`src/rtl/bus1to2_pkg.sv`:
```
// Shared definitions for the single-master, two-slave bus demultiplexer:
// FSM state encoding, error read-data default, timeout counter sizing and
// the address window match used by the decoder.
package bus_pkg;

   // Demux states. The decoder also returns one of SEL1/SEL2/DERR as the
   // state to enter after the IDLE decode cycle.
   typedef enum logic [1:0] {
      IDLE = 2'd0,
      SEL1 = 2'd1,
      SEL2 = 2'd2,
      DERR = 2'd3
   } state_t;

   // Read data presented on decode errors and timeouts.
   localparam logic [31:0] ERR_RDATA_DEFAULT = 32'hDEAD_BEEF;

   // The timeout counter is never narrower than this.
   localparam int unsigned TCNT_MIN_W = 8;

   // Width needed for a counter that must reach TIMEOUT-1, with a floor.
   function automatic int unsigned tcnt_width(input int unsigned timeout);
      int unsigned w;
      w = $clog2(timeout + 1);
      return (w < TCNT_MIN_W) ? TCNT_MIN_W : w;
   endfunction

   // A target claims an address when the masked address equals its base.
   function automatic logic addr_match(input logic [31:0] addr,
                                       input logic [31:0] base,
                                       input logic [31:0] mask);
      return (addr & mask) == base;
   endfunction

endpackage

```
`src/rtl/bus1to2_if.sv`:
```
// Native valid/ready memory bus. The initiator side uses the master modport,
// the target side uses the slave modport. wstrb == 0 marks a read.
interface bus1to2_if;
   logic        valid;
   logic        ready;
   logic [31:0] addr;
   logic [31:0] rdata;
   logic [31:0] wdata;
   logic [3:0]  wstrb;

   modport master (
      output valid,
      output addr,
      output wdata,
      output wstrb,
      input  ready,
      input  rdata
   );

   modport slave (
      input  valid,
      input  addr,
      input  wdata,
      input  wstrb,
      output ready,
      output rdata
   );
endinterface

```
`src/rtl/bus1to2_addr_decode.sv`:
```
// Pure combinational two-target address decoder. Slave 1 is checked first,
// so it owns any address that both windows would claim. Addresses that match
// neither window map to the error state.
module bus_addr_decode
   import bus_pkg::*;
#(
   parameter logic [31:0] S1_BASE = 32'h0000_0000,
   parameter logic [31:0] S1_MASK = 32'hF000_0000,
   parameter logic [31:0] S2_BASE = 32'h1000_0000,
   parameter logic [31:0] S2_MASK = 32'hF000_0000
) (
   input  logic [31:0] addr,
   output state_t      tgt
);

   logic hit1;
   logic hit2;

   assign hit1 = addr_match(addr, S1_BASE, S1_MASK);
   assign hit2 = addr_match(addr, S2_BASE, S2_MASK);

   // Priority select of the state that follows the decode cycle.
   always_comb begin
      tgt = DERR;
      if (hit1) begin
         tgt = SEL1;
      end else if (hit2) begin
         tgt = SEL2;
      end
   end

endmodule

```
`src/rtl/bus1to2.sv`:
```
// One-master to two-slave address demultiplexer. A request seen in IDLE is
// decoded once and the selection is held until the transaction ends: the
// selected slave completes it, the per-transaction timeout forces an error
// completion, the master withdraws, or reset abandons it. Address, write
// data and strobes fan out to both slaves unconditionally; only the valids
// are steered.
module bus1to2
   import bus_pkg::*;
#(
   parameter logic [31:0] S1_BASE   = 32'h0000_0000,
   parameter logic [31:0] S1_MASK   = 32'hF000_0000,
   parameter logic [31:0] S2_BASE   = 32'h1000_0000,
   parameter logic [31:0] S2_MASK   = 32'hF000_0000,
   parameter int unsigned TIMEOUT   = 255,
   parameter logic [31:0] ERR_RDATA = ERR_RDATA_DEFAULT
) (
   input  logic        clk,
   input  logic        resetn,
   bus1to2_if.slave    m,
   bus1to2_if.master   s1,
   bus1to2_if.master   s2,
   output logic        err
);

   localparam int unsigned TCNT_W = tcnt_width(TIMEOUT);
   // TIMEOUT == 0 turns the watchdog off entirely.
   localparam bit TO_EN = (TIMEOUT != 0);
   // Last count value before the forced completion.
   localparam logic [TCNT_W-1:0] TLAST =
      TCNT_W'((TIMEOUT == 0) ? 0 : TIMEOUT - 1);

   state_t            state;
   state_t            state_nxt;
   state_t            dec_tgt;
   logic [TCNT_W-1:0] tcnt;
   logic [TCNT_W-1:0] tcnt_nxt;
   logic              sel_ready;
   logic [31:0]       sel_rdata;

   bus_addr_decode #(
      .S1_BASE (S1_BASE),
      .S1_MASK (S1_MASK),
      .S2_BASE (S2_BASE),
      .S2_MASK (S2_MASK)
   ) u_decode (
      .addr (m.addr),
      .tgt  (dec_tgt)
   );

   // Payload goes to both slaves; a slave only acts when its valid is high.
   assign s1.addr  = m.addr;
   assign s1.wdata = m.wdata;
   assign s1.wstrb = m.wstrb;
   assign s2.addr  = m.addr;
   assign s2.wdata = m.wdata;
   assign s2.wstrb = m.wstrb;

   // Response of the currently selected slave; the other slave is ignored.
   always_comb begin
      sel_ready = s1.ready;
      sel_rdata = s1.rdata;
      if (state == SEL2) begin
         sel_ready = s2.ready;
         sel_rdata = s2.rdata;
      end
   end

   // State and timeout counter; reset drops any transaction in flight.
   always_ff @(posedge clk) begin
      if (!resetn) begin
         state <= IDLE;
         tcnt  <= '0;
      end else begin
         state <= state_nxt;
         tcnt  <= tcnt_nxt;
      end
   end

   // Next state, valid steering, master response and error pulse.
   always_comb begin
      state_nxt = state;
      tcnt_nxt  = tcnt;
      s1.valid  = 1'b0;
      s2.valid  = 1'b0;
      m.ready   = 1'b0;
      m.rdata   = '0;
      err       = 1'b0;

      unique case (state)
         IDLE: begin
            tcnt_nxt = '0;
            if (m.valid) begin
               state_nxt = dec_tgt;
            end
         end

         SEL1, SEL2: begin
            if (state == SEL1) begin
               s1.valid = m.valid;
            end else begin
               s2.valid = m.valid;
            end
            m.rdata = sel_rdata;
            // A withdrawn request is dropped quietly, even if the slave answers.
            m.ready = m.valid & sel_ready;

            if (!m.valid) begin
               state_nxt = IDLE;
               tcnt_nxt  = '0;
            end else if (sel_ready) begin
               // Completion beats a timeout reached in the same cycle.
               state_nxt = IDLE;
               tcnt_nxt  = '0;
            end else if (TO_EN && (tcnt == TLAST)) begin
               state_nxt = DERR;
               tcnt_nxt  = '0;
            end else begin
               tcnt_nxt = tcnt + TCNT_W'(1);
            end
         end

         DERR: begin
            m.ready   = 1'b1;
            m.rdata   = ERR_RDATA;
            err       = 1'b1;
            state_nxt = IDLE;
            tcnt_nxt  = '0;
         end

         default: begin
            state_nxt = IDLE;
            tcnt_nxt  = '0;
         end
      endcase
   end

endmodule

```
`src/flat_wrapper.sv`:
```
// flat-port wrapper written by rule: the top's interface ports become plain ports
module bus1to2_flat import bus_pkg::*;
#(
   parameter logic [31:0] S1_BASE   = 32'h0000_0000,
   parameter logic [31:0] S1_MASK   = 32'hF000_0000,
   parameter logic [31:0] S2_BASE   = 32'h1000_0000,
   parameter logic [31:0] S2_MASK   = 32'hF000_0000,
   parameter int unsigned TIMEOUT   = 255,
   parameter logic [31:0] ERR_RDATA = ERR_RDATA_DEFAULT
)
  (clk, resetn, err, m_valid, m_addr, m_wdata, m_wstrb, m_ready, m_rdata, s1_valid, s1_addr, s1_wdata, s1_wstrb, s1_ready, s1_rdata, s2_valid, s2_addr, s2_wdata, s2_wstrb, s2_ready, s2_rdata);
  bus1to2_if m_i ();
  bus1to2_if s1_i ();
  bus1to2_if s2_i ();
  input  logic clk;
  input  logic resetn;
  output logic err;
  input wire logic [$bits(m_i.valid)-1:0] m_valid;
  input wire logic [$bits(m_i.addr)-1:0] m_addr;
  input wire logic [$bits(m_i.wdata)-1:0] m_wdata;
  input wire logic [$bits(m_i.wstrb)-1:0] m_wstrb;
  output wire logic [$bits(m_i.ready)-1:0] m_ready;
  output wire logic [$bits(m_i.rdata)-1:0] m_rdata;
  output wire logic [$bits(s1_i.valid)-1:0] s1_valid;
  output wire logic [$bits(s1_i.addr)-1:0] s1_addr;
  output wire logic [$bits(s1_i.wdata)-1:0] s1_wdata;
  output wire logic [$bits(s1_i.wstrb)-1:0] s1_wstrb;
  input wire logic [$bits(s1_i.ready)-1:0] s1_ready;
  input wire logic [$bits(s1_i.rdata)-1:0] s1_rdata;
  output wire logic [$bits(s2_i.valid)-1:0] s2_valid;
  output wire logic [$bits(s2_i.addr)-1:0] s2_addr;
  output wire logic [$bits(s2_i.wdata)-1:0] s2_wdata;
  output wire logic [$bits(s2_i.wstrb)-1:0] s2_wstrb;
  input wire logic [$bits(s2_i.ready)-1:0] s2_ready;
  input wire logic [$bits(s2_i.rdata)-1:0] s2_rdata;
  assign m_i.valid = m_valid;
  assign m_i.addr = m_addr;
  assign m_i.wdata = m_wdata;
  assign m_i.wstrb = m_wstrb;
  assign m_ready = m_i.ready;
  assign m_rdata = m_i.rdata;
  assign s1_valid = s1_i.valid;
  assign s1_addr = s1_i.addr;
  assign s1_wdata = s1_i.wdata;
  assign s1_wstrb = s1_i.wstrb;
  assign s1_i.ready = s1_ready;
  assign s1_i.rdata = s1_rdata;
  assign s2_valid = s2_i.valid;
  assign s2_addr = s2_i.addr;
  assign s2_wdata = s2_i.wdata;
  assign s2_wstrb = s2_i.wstrb;
  assign s2_i.ready = s2_ready;
  assign s2_i.rdata = s2_rdata;
  bus1to2 #(.S1_BASE(S1_BASE), .S1_MASK(S1_MASK), .S2_BASE(S2_BASE), .S2_MASK(S2_MASK), .TIMEOUT(TIMEOUT), .ERR_RDATA(ERR_RDATA)) u_core (.clk(clk), .resetn(resetn), .m(m_i), .s1(s1_i), .s2(s2_i), .err(err));
endmodule
```
`config.mk`:
```
export PLATFORM = ihp-sg13g2
export DESIGN_NAME = bus1to2_flat
export DESIGN_NICKNAME = d
export VERILOG_FILES = /design/src/rtl/bus1to2_pkg.sv /design/src/rtl/bus1to2_if.sv /design/src/rtl/bus1to2_addr_decode.sv /design/src/rtl/bus1to2.sv /design/src/flat_wrapper.sv
export SDC_FILE = /design/constraint.sdc
export NUM_CORES = 1
export LEC_CHECK = 0
export ABC_CLOCK_PERIOD_IN_PS = 1600
export BUFFER_PORTS_ARGS = -buffer_cell sg13g2_buf_2
export CAP_MARGIN = 20
export CORE_ASPECT_RATIO = 0.6
export CORE_MARGIN = 20
export CORE_UTILIZATION = 34
export CTS_BUF_LIST = sg13g2_buf_2 sg13g2_buf_4 sg13g2_buf_8
export DETAILED_ROUTE_END_ITERATION = 8
export PLACE_DENSITY = 0.95
export SLEW_MARGIN = 20
export SYNTH_ARGS = -nofsm -noshare
export SYNTH_HDL_FRONTEND = slang
export SYNTH_HIERARCHICAL = 1
export SYNTH_SLANG_ARGS = --single-unit
```
`constraint.sdc`:
```
create_clock -name clk -period 1.6 [get_ports clk]
set_clock_uncertainty 0.1 [all_clocks]
set_input_delay 0 -clock clk [delete_from_list [all_inputs] [get_ports clk]]
set_output_delay 0 -clock clk [all_outputs]
set_load 0.005 [all_outputs]
```
==> impl_metrics.yaml, run 1 <==
sta:
  slew_headroom: 0.8997
  finalHoldViolations: 0
  drv_slew: 0
  fin_tns_setup_ns: 0
  max_freq_mhz: 758.5
  setup_violations: 0
  min_period_ns: 1.318
  worstMarginPinSlew_ns: 0.2515
  drv_fanout: 0
  rsz0062_at_grt: "no"
  period_share: 0.8240
die:
  core_area_um2: 8034
  ios: 309
  rows: 18
  dieArea_um2: 17560
  die_w_um: 158.3
  num_tap_cells: 0
  fp.dieH_um: 111.0
  start_util: 0.3552
grt:
  grt_pass1_vias: 1938
  grt_max_degree: 9
  grt_util_metal4: 0.009103
  grt.overflow.total: 0
  grt_antenna_before_repair: 0
  grtUsagemetal3: 0.1252
  grt_pass1_wl_um: 17820
  grt_usage: 0.09371
  top_usage_layer: "Metal2"
  grt_use_metal2: 0.2559
routing:
  vias: 2028
  drc: 0
  drtIter0Drc: 117
  ant_nets: 0
  wl_per_cell_um: 36.19
  drt-pass1-iter-count: 4
  vias_per_cell: 5.602
  wl_um: 13100
placement:
  hpwl_um: 7749
  place.gp.congestion: 0.5943
  place.port_buffers: 116
  dp_cells: 295
worst_setup_path:
  path_max_fanout: 8
  worst-setup-path-type: "reg2reg"
  arrival_ns: 1.26
  cp_slowest_cell: "or3_1"
  r2r_cells: 4
  reg2reg_to: "u_core/tcnt[5]$_SDFF_PP0_"
  endpoint: "u_core/tcnt[5]$_SDFF_PP0_"
  startpoint_type: "flip-flop"
  crit_family: "simple AND/OR/NAND/NOR gates"
  cp_num_buf_inv: 0
  reg2reg_from: "u_core/tcnt[2]$_SDFF_PP0_"
  rrSetupSlack_ns: 0.28
  crit_start: "u_core/tcnt[2]$_SDFF_PP0_"
  crit_cells: 4
  cp_cell_sequence: "nand4_1 > nor4_2 > or3_1 > nor2_2"
  slowest_delay_ns: 0.30
  worst_setup_path_end_kind: "flip-flop"
  crit_required_ns: 1.54
synth:
  yosysMostFrequentCell: "buf_1"
  seq_area_frac_synth: 0.1717
  synth_common_cells: "143 x buf_1, 50 x a21oi_1, 38 x inv_1"
  synth_cell_type_count: 26
  avgSynthCellArea_um2: 9.451
  ys.warnings.count: 5
  synthCells: 302
  syn-cell-area_um2: 2854
  yosysTopAreaCell: "buf_1"
  synth-main-ff-cell: "dfrbpq_1"
  synth.top_cell.area_share: 0.3637
  ys_top_cells_by_area: "buf_1 36%, dfrbpq_1 17%, a21oi_1 16%"
  ys_ff_latch: 10
pwr:
  p_leak_uw: 0.2831
  ir_drop_mv: 4.337
  power_density_nw_per_um2: 337.9
cells_and_area:
  area_growth_pct: 42.85
  fin_cells: 362
  nets: 501
  antenna_cells: 0
  drive_above_1_share: 0.3591
clock_tree:
  cts_tree: "built"
  cts-root-buf: "buf_4"
  h-tree-depth: 1
  worstSkewPairLatency_ns: 0.17
  cts_buffers: 3
  clock-sinks: 10
  clock_path_buffers: 2
  clkTransAtPathRegs_ns: 0.04
  post-cts-setup-buffers: 0
run:
  cap_violations: 0
worst_hold_path:
  holdPathStages: 2
  worstHoldPathType: "in2out"
outcome:
  outcome: "complete, no violations"
[layout make-up]
| cell class | instances | area, µm² |
|---|---|---|
| Tie cell | 10 | 72.58 |
| Inverter | 38 | 206.8 |
| Sequential cell | 10 | 489.9 |
| Timing Repair Buffer | 194 | 2199 |
| Fill cell | 475 | 3957 |
| Clock buffer | 3 | 43.55 |
| Multi-Input combinational cell | 107 | 1065 |
[where the power goes]
part / switching (µW) / internal, µW / total (µW)
combinational: 467 / 415 / 882
sequential: 12.8 / 365 / 378
clock: 49.2 / 68.6 / 118
[logic make-up (layout without fill, tap and decap cells)]
family,count (synthesis),in the layout,share of synthesized area
simple gates,37,37,0.1316
compound gates,63,63,0.2059
buf+inv,184,235,0.4527
flops,10,10,0.1717
other cells,1,10,0.002543
xor+xnor,7,7,0.03561
[layer usage]
metal | vias to the layer above | routed length, µm
Metal1 | 934 | -
Metal2 | 1004 | 7289
Metal3 | 90 | 5249
Metal4 | 0 | 560
Metal5 | - | 0
[worst reg2reg max path, delay by kind of cell, from the launching register on]
family,cells,stage delay [ns]
flip-flops,1,0.23
AND/OR/NAND/NOR,4,0.87
[flip-flops by register name (all words and copies together), names as in the netlist]
register      flops
u_core/state      2
u_core/tcnt       8
[metrics by stage]
step	total power, µW	hold WS [ns]	util	cell area (µm²)	worst slack [ns]
after floorplan	824.1	-0.04654	-	2919	0.5249
after global placement	1087	-0.09997	0.3720	2988	0.4144
after detailed placement	1118	-0.09997	0.3720	2988	0.3003
after CTS	1368	0.04247	0.5075	4077	0.2859
after global routing	1482	0.04630	0.5075	4077	0.1886
final	1378	0.04162	0.5075	4077	0.2816
[worst min path at each step]
stage                    start     endpoint
detailed placement  m_wdata[7]  s1_wdata[7]
finish              m_addr[30]  s1_addr[30]
global route        m_addr[30]  s2_addr[30]
global placement    m_wdata[7]  s1_wdata[7]
floorplan            m_addr[0]   s1_addr[0]
CTS                 m_addr[30]  s2_addr[30]
[cell usage in the layout (no fill, tap or decap)]
cell / synthesis / routed
xnor2_1: 4 / 4
nand2b_1: 1 / 1
nand3_1: 2 / 2
nor2b_2: 1 / 1
buf_1: 143 / 14
nor2_2: 8 / 8
or4_1: 2 / 2
tiehi: 1 / 10
dlygate4sd3_1: 0 / 64
buf_4: 1 / 3
a22oi_1: 9 / 9
and2_1: 4 / 4
nor3_1: 2 / 2
buf_2: 1 / 116
inv_1: 38 / 38
xor2_1: 3 / 3
nand2_1: 6 / 6
nor3_2: 1 / 1
dfrbpq_1: 10 / 10
a21oi_1: 50 / 50
nor2_1: 3 / 3
or3_1: 1 / 1
nand4_1: 2 / 2
nor2b_1: 3 / 3
nor4_2: 1 / 1
o21ai_1: 4 / 4
[repair_timing]
action,in CTS,in global routing
resized for setup,0,0
hold buffers,64,0
hold endpoints to repair,128,0
(Power assumes the default switching activity.)
==> run 2, diff against run 1 <==
--- a/config.mk
+++ b/config.mk
@@ -5,15 +5,15 @@
 export SDC_FILE = /design/constraint.sdc
 export NUM_CORES = 1
 export LEC_CHECK = 0
-export ABC_CLOCK_PERIOD_IN_PS = 1600
+export ABC_CLOCK_PERIOD_IN_PS = 1100
 export BUFFER_PORTS_ARGS = -buffer_cell sg13g2_buf_2
 export CAP_MARGIN = 20
 export CORE_ASPECT_RATIO = 0.6
 export CORE_MARGIN = 20
-export CORE_UTILIZATION = 34
+export CORE_UTILIZATION = 28
 export CTS_BUF_LIST = sg13g2_buf_2 sg13g2_buf_4 sg13g2_buf_8
 export DETAILED_ROUTE_END_ITERATION = 8
-export PLACE_DENSITY = 0.95
+export PLACE_DENSITY = 0.91
 export SLEW_MARGIN = 20
 export SYNTH_ARGS = -nofsm -noshare
 export SYNTH_HDL_FRONTEND = slang
==> constraint.sdc (replaced) <==
create_clock -name clk -period 1.1 [get_ports clk]
set_clock_uncertainty 0.1 [all_clocks]
set_input_delay 0 -clock clk [delete_from_list [all_inputs] [get_ports clk]]
set_output_delay 0 -clock clk [all_outputs]
set_load 0.005 [all_outputs]
==> run 2 against run 1 <==
Effect of this change:
- design area up 4.4%
- cell count grew 3.3%
- total power up 56%
- sequential share of layout area decreased by 0.34 points
- first-iteration DRC count is 1.7% higher
- setup slack lost 0.25 ns
- critical path type is now reg2out
==> impl_metrics.yaml, run 2 (synthesis gave the netlist of run 1 again) <==
pwr:
  power_density_nw_per_um2: 504.6
  clockPowerShare: 0.083
  internal-power_uw: 1338
  p_leak_uw: 0.3545
  ir_drop_mv: 10.02
  switchingPower_uw: 808.9
  p_comb_frac: 0.659
  swShare: 0.3766
  p_seq_frac: 0.258
grt:
  grt.overflow.total: 0
  grt_usage: 0.08631
  grt_pass1_wl_um: 18450
  grt_max_degree: 9
  grt_antenna_before_repair: 0
  grt_pass1_vias: 1960
worst_hold_path:
  holdPathStages: 2
  hold_end: "s2_addr[29]"
  worstHoldPathType: "in2out"
  hp-start: "m_addr[29]"
clock_tree:
  clock-sinks: 10
  worstSkewPairLatency_ns: 0.17
  h-tree-depth: 1
  clock_path_buffers: 2
  cts_tree: "built"
  clkTransAtPathRegs_ns: 0.04
  cts-root-buf: "buf_4"
  cts_buffers: 3
worst_setup_path:
  worst-setup-path-type: "reg2out"
  reg2reg_from: "u_core/tcnt[5]$_SDFF_PP0_"
  rrSetupSlack_ns: 0.05
  reg2reg_to: "u_core/state[1]$_SDFFE_PN0P_"
  path_max_fanout: 8
  arrival_ns: 0.97
  crit_required_ns: 1.00
  slowest_delay_ns: 0.21
  cp_cell_sequence: "buf_8 > buf_2 > buf_4 > a21oi_1 > a21oi_1 > buf_2"
  r2r_cells: 6
  startpoint_type: "flip-flop"
  cp_slowest_cell: "dfrbpq_2"
  worst_setup_path_end_kind: "output port"
routing:
  drc: 0
  metal2_length_um: 7652
  ant_nets: 0
  drt-pass1-iter-count: 4
  vias: 2103
  wl_um: 13990
  vias_per_cell: 5.623
  wl_per_cell_um: 37.40
  drtIter0Drc: 119
  wl_metal3_um: 5562
  wl_metal4_um: 774
cells_and_area:
  antenna_cells: 0
  layout_common_cells: "127 x buf_2, 64 x dlygate4sd3_1, 50 x a21oi_1"
  nets: 513
  largest_register_ffs: 8
  final_cell_area_um2: 4257
  drive_above_1_share: 0.4064
  largest_register: "u_core/tcnt"
  fin_cells: 374
  reg_top3: "u_core/tcnt: 8 flops, u_core/state: 2 flops"
  final_common_cell: "buf_2"
  area_growth_pct: 49.14
sta:
  drv_fanout: 0
  drv_slew: 0
  setup_violations: 0
  min_period_ns: 1.068
  period_share: 0.9710
  max_freq_mhz: 936.2
  slew_headroom: 0.9396
  worstMarginPinSlew_ns: 0.1514
  fin_tns_setup_ns: 0
  finalHoldViolations: 0
die:
  dieArea_um2: 20140
  ios: 309
  die_w_um: 170.3
  num_tap_cells: 0
  fp.dieH_um: 118.2
  core_area_um2: 9342
  start_util: 0.3055
  rows: 19
outcome:
  outcome: "complete, no violations"
placement:
  place.gp.congestion: 0.5821
  hpwl_um: 7856
  dp_cells: 303
  place_area_um2: 3066
  place.port_buffers: 116
run:
  cap_violations: 0
==> run 2: layer usage <==
layer	track usage	vias to the layer above	share of wire
Metal5	0	-	0
Metal4	0.003645	0	0.055
Metal3	0.1169	115	0.40
Metal2	0.2403	1035	0.55
Metal1	-	953	-
==> run 2: worst max-delay path, delay by kind of cell, from the launching register on <==
family,cells,cell delay [ns]
flip-flops,1,0.21
buffers and inverters,4,0.42
AO/OA/AOI/OAI,2,0.17
==> run 2: final cells by class <==
cell class | count | area (µm²)
Fill cell | 577 | 5086
Timing Repair Buffer | 206 | 2368
Tie cell | 10 | 72.58
Clock buffer | 3 | 43.55
Inverter | 38 | 206.8
Sequential cell | 10 | 497.1
Multi-Input combinational cell | 107 | 1069
==> run 2: power by group through the flow <==
stage,Clock (µW),Combinational (µW),Sequential (µW)
2_1_floorplan,0,652,547
3_5_place_dp,0,1100,552
6_report,177,1420,555
3_3_place_gp,0,1070,549
4_1_cts,183,1310,546
5_1_grt,197,1550,556
==> run 2: worst max-delay path by stage <==
stage / start / to / cells past startpoint
after detailed placement: u_core/state[0]$_SDFFE_PN0P_ / u_core/state[1]$_SDFFE_PN0P_ / 5
after CTS: u_core/state[0]$_SDFFE_PN0P_ / u_core/state[1]$_SDFFE_PN0P_ / 5
after global routing: u_core/tcnt[5]$_SDFF_PP0_ / u_core/state[1]$_SDFFE_PN0P_ / 6
final: u_core/state[1]$_SDFFE_PN0P_ / m_rdata[2] / 6
after global placement: u_core/tcnt[4]$_SDFF_PP0_ / u_core/state[0]$_SDFFE_PN0P_ / 5
after floorplan: u_core/state[0]$_SDFFE_PN0P_ / u_core/tcnt[5]$_SDFF_PP0_ / 6
==> run 2: repair_timing <==
item	4_1_cts	5_1_grt
cloned	0	0
hold buffers	64	0
hold endpoints to repair	128	0
setup buffers	0	4
gates resized for setup	5	19
endpoints found under the setup margin	16	43
pin swaps	0	3
==> run 2: through the flow <==
stage	setup slack (ns)	hold slack, ns	util	total power, µW
global placement	0.08830	-0.09997	0.3282	1619
global route	-0.01854	0.05082	0.4556	2302
CTS	-0.001956	0.04601	0.4461	2042
floorplan	0.02485	-0.04654	-	1199
finish	0.03190	0.04437	0.4556	2148
detailed placement	0.01946	-0.09997	0.3282	1652
==> run 3, diff against run 2 <==
--- a/config.mk
+++ b/config.mk
@@ -14,7 +14,7 @@
 export CTS_BUF_LIST = sg13g2_buf_2 sg13g2_buf_4 sg13g2_buf_8
 export DETAILED_ROUTE_END_ITERATION = 8
 export PLACE_DENSITY = 0.91
-export SLEW_MARGIN = 20
+export RECOVER_POWER = 50
 export SYNTH_ARGS = -nofsm -noshare
 export SYNTH_HDL_FRONTEND = slang
 export SYNTH_HIERARCHICAL = 1
==> run 3 against run 2 <==
Effect of this change:
- first-iteration DRC count fell by 6.7%
- non-clock buffer count did not move
- sequential share of layout area barely moved
- clock power barely moved
- cell count did not move
- wire length barely moved
- register-to-register slack barely moved
- critical path depth did not move
- clock-buffer cell count did not move
- worst hold slack improved by 0.0031 ns
- critical path type unchanged
- largest power group unchanged
- highest routed layer unchanged
==> impl_metrics.yaml, run 3 (synthesis gave the netlist of run 1 again) <==
grt:
  grt.overflow.total: 0
  grt_pass1_vias: 1960
  grt_antenna_before_repair: 0
  grt_max_degree: 9
  grt_pass1_wl_um: 18450
  grt_usage: 0.08631
routing:
  wl_metal4_um: 862
  drc: 0
  drtIter0Drc: 111
  vias: 2090
  metal2_length_um: 7556
  wl_metal3_um: 5558
  wl_um: 13980
  vias_per_cell: 5.588
  ant_nets: 0
  drt-pass1-iter-count: 4
  wl_per_cell_um: 37.37
outcome:
  outcome: "complete, no violations"
worst_setup_path:
  worst-setup-path-type: "reg2out"
  r2r_cells: 6
  arrival_ns: 0.97
  crit_required_ns: 1.00
  path_max_fanout: 8
  worst_setup_path_end_kind: "output port"
  startpoint_type: "flip-flop"
cells_and_area:
  largest_register: "u_core/tcnt"
  drive_above_1_share: 0.3850
  layout_common_cells: "119 x buf_2, 64 x dlygate4sd3_1, 50 x a21oi_1"
  nets: 513
  fin_util: 0.4541
  reg_top3: "u_core/tcnt: 8 flops, u_core/state: 2 flops"
  nFillCells: 580
  fin_cells: 374
  multi_input_area_um2: 1069
  largest_register_ffs: 8
  register_area_um2: 497.1
  area_growth_pct: 48.63
  final_common_cell: "buf_2"
  antenna_cells: 0
die:
  die_w_um: 170.3
  start_util: 0.3055
  num_tap_cells: 0
  core_area_um2: 9342
  ios: 309
  fp.dieH_um: 118.2
  rows: 19
  dieArea_um2: 20140
pwr:
  p_leak_uw: 0.3547
  p_total_uw: 2145
  power_density_nw_per_um2: 505.7
  ir_drop_mv: 10.02
sta:
  fin_hold_ws_ns: 0.04746
  drv_slew: 0
  worstMarginPinSlew_ns: 0.1507
  drv_fanout: 0
  finalHoldViolations: 0
  fin_ws_ns: 0.03244
  period_share: 0.9705
  max_freq_mhz: 936.7
  min_period_ns: 1.068
  setup_violations: 0
  slew_headroom: 0.9399
placement:
  hpwl_um: 7856
  place.port_buffers: 116
  place.gp.congestion: 0.5821
  place_ws_ns: 0.01946
  dp_cells: 303
worst_hold_path:
  worstHoldPathType: "in2out"
  holdPathStages: 2
clock_tree:
  worstSkewPairLatency_ns: 0.17
  cts_buffers: 3
  cts_tree: "built"
  clkTransAtPathRegs_ns: 0.04
  h-tree-depth: 1
  clock_path_buffers: 2
  cts-root-buf: "buf_4"
  clock-sinks: 10
run:
  cap_violations: 0
[run 3: cell count changes in the layout (fill, tap and decap cells not counted)]
cell	delta
buf_1	+8
buf_2	-8
[run 3: critical path: stages (launching register included)]
cell      delay [ns]
dfrbpq_2        0.21
buf_8           0.08
buf_2           0.10
buf_4           0.13
a21oi_1         0.08
a21oi_1         0.09
buf_2           0.11
[run 3: worst paths after layout]
kind                            slack [ns]                    startpoint                      endpoint
worst max register to register        0.05     u_core/tcnt[5]$_SDFF_PP0_  u_core/state[1]$_SDFFE_PN0P_
worst min register to register        0.24     u_core/tcnt[0]$_SDFF_PP0_     u_core/tcnt[0]$_SDFF_PP0_
worst min-delay path                  0.05                    m_addr[31]                   s2_addr[31]
worst max-delay path                  0.03  u_core/state[1]$_SDFFE_PN0P_                    m_rdata[2]
[run 3: cell type report]
type,instances,share of cell area
inverter,38,0.04876
tie,10,0.01711
sequential,10,0.1172
multi-input combinational,107,0.2519
clock buffer,3,0.01027
timing repair buffer,206,0.5547
[run 3: routing by layer]
layer,part of all wire,track usage
Metal5,0,0
Metal4,0.062,0.003645
Metal3,0.40,0.1169
Metal2,0.54,0.2403
[run 3: report_power, final]
group	internal, µW	switching, µW	total [µW]
clock network	100	76.9	177
registers	533	21.3	555
logic	702	711	1410
[run 3: repair_timing]
item / 4_1_cts / 5_1_grt
endpoints found under the hold margin: 128 / 0
hold buffers: 64 / 0
endpoints found under the setup margin: 16 / 43
setup buffers: 0 / 4
pin swaps: 0 / 3
gates resized for setup: 5 / 19
[run 3: metrics by stage]
stage	setup TNS [ns]	area (µm²)
finish	0	4242
global route	-0.03345	4242
CTS	-0.001956	4168
detailed placement	0	3066
global placement	0	3066
floorplan	0	2919
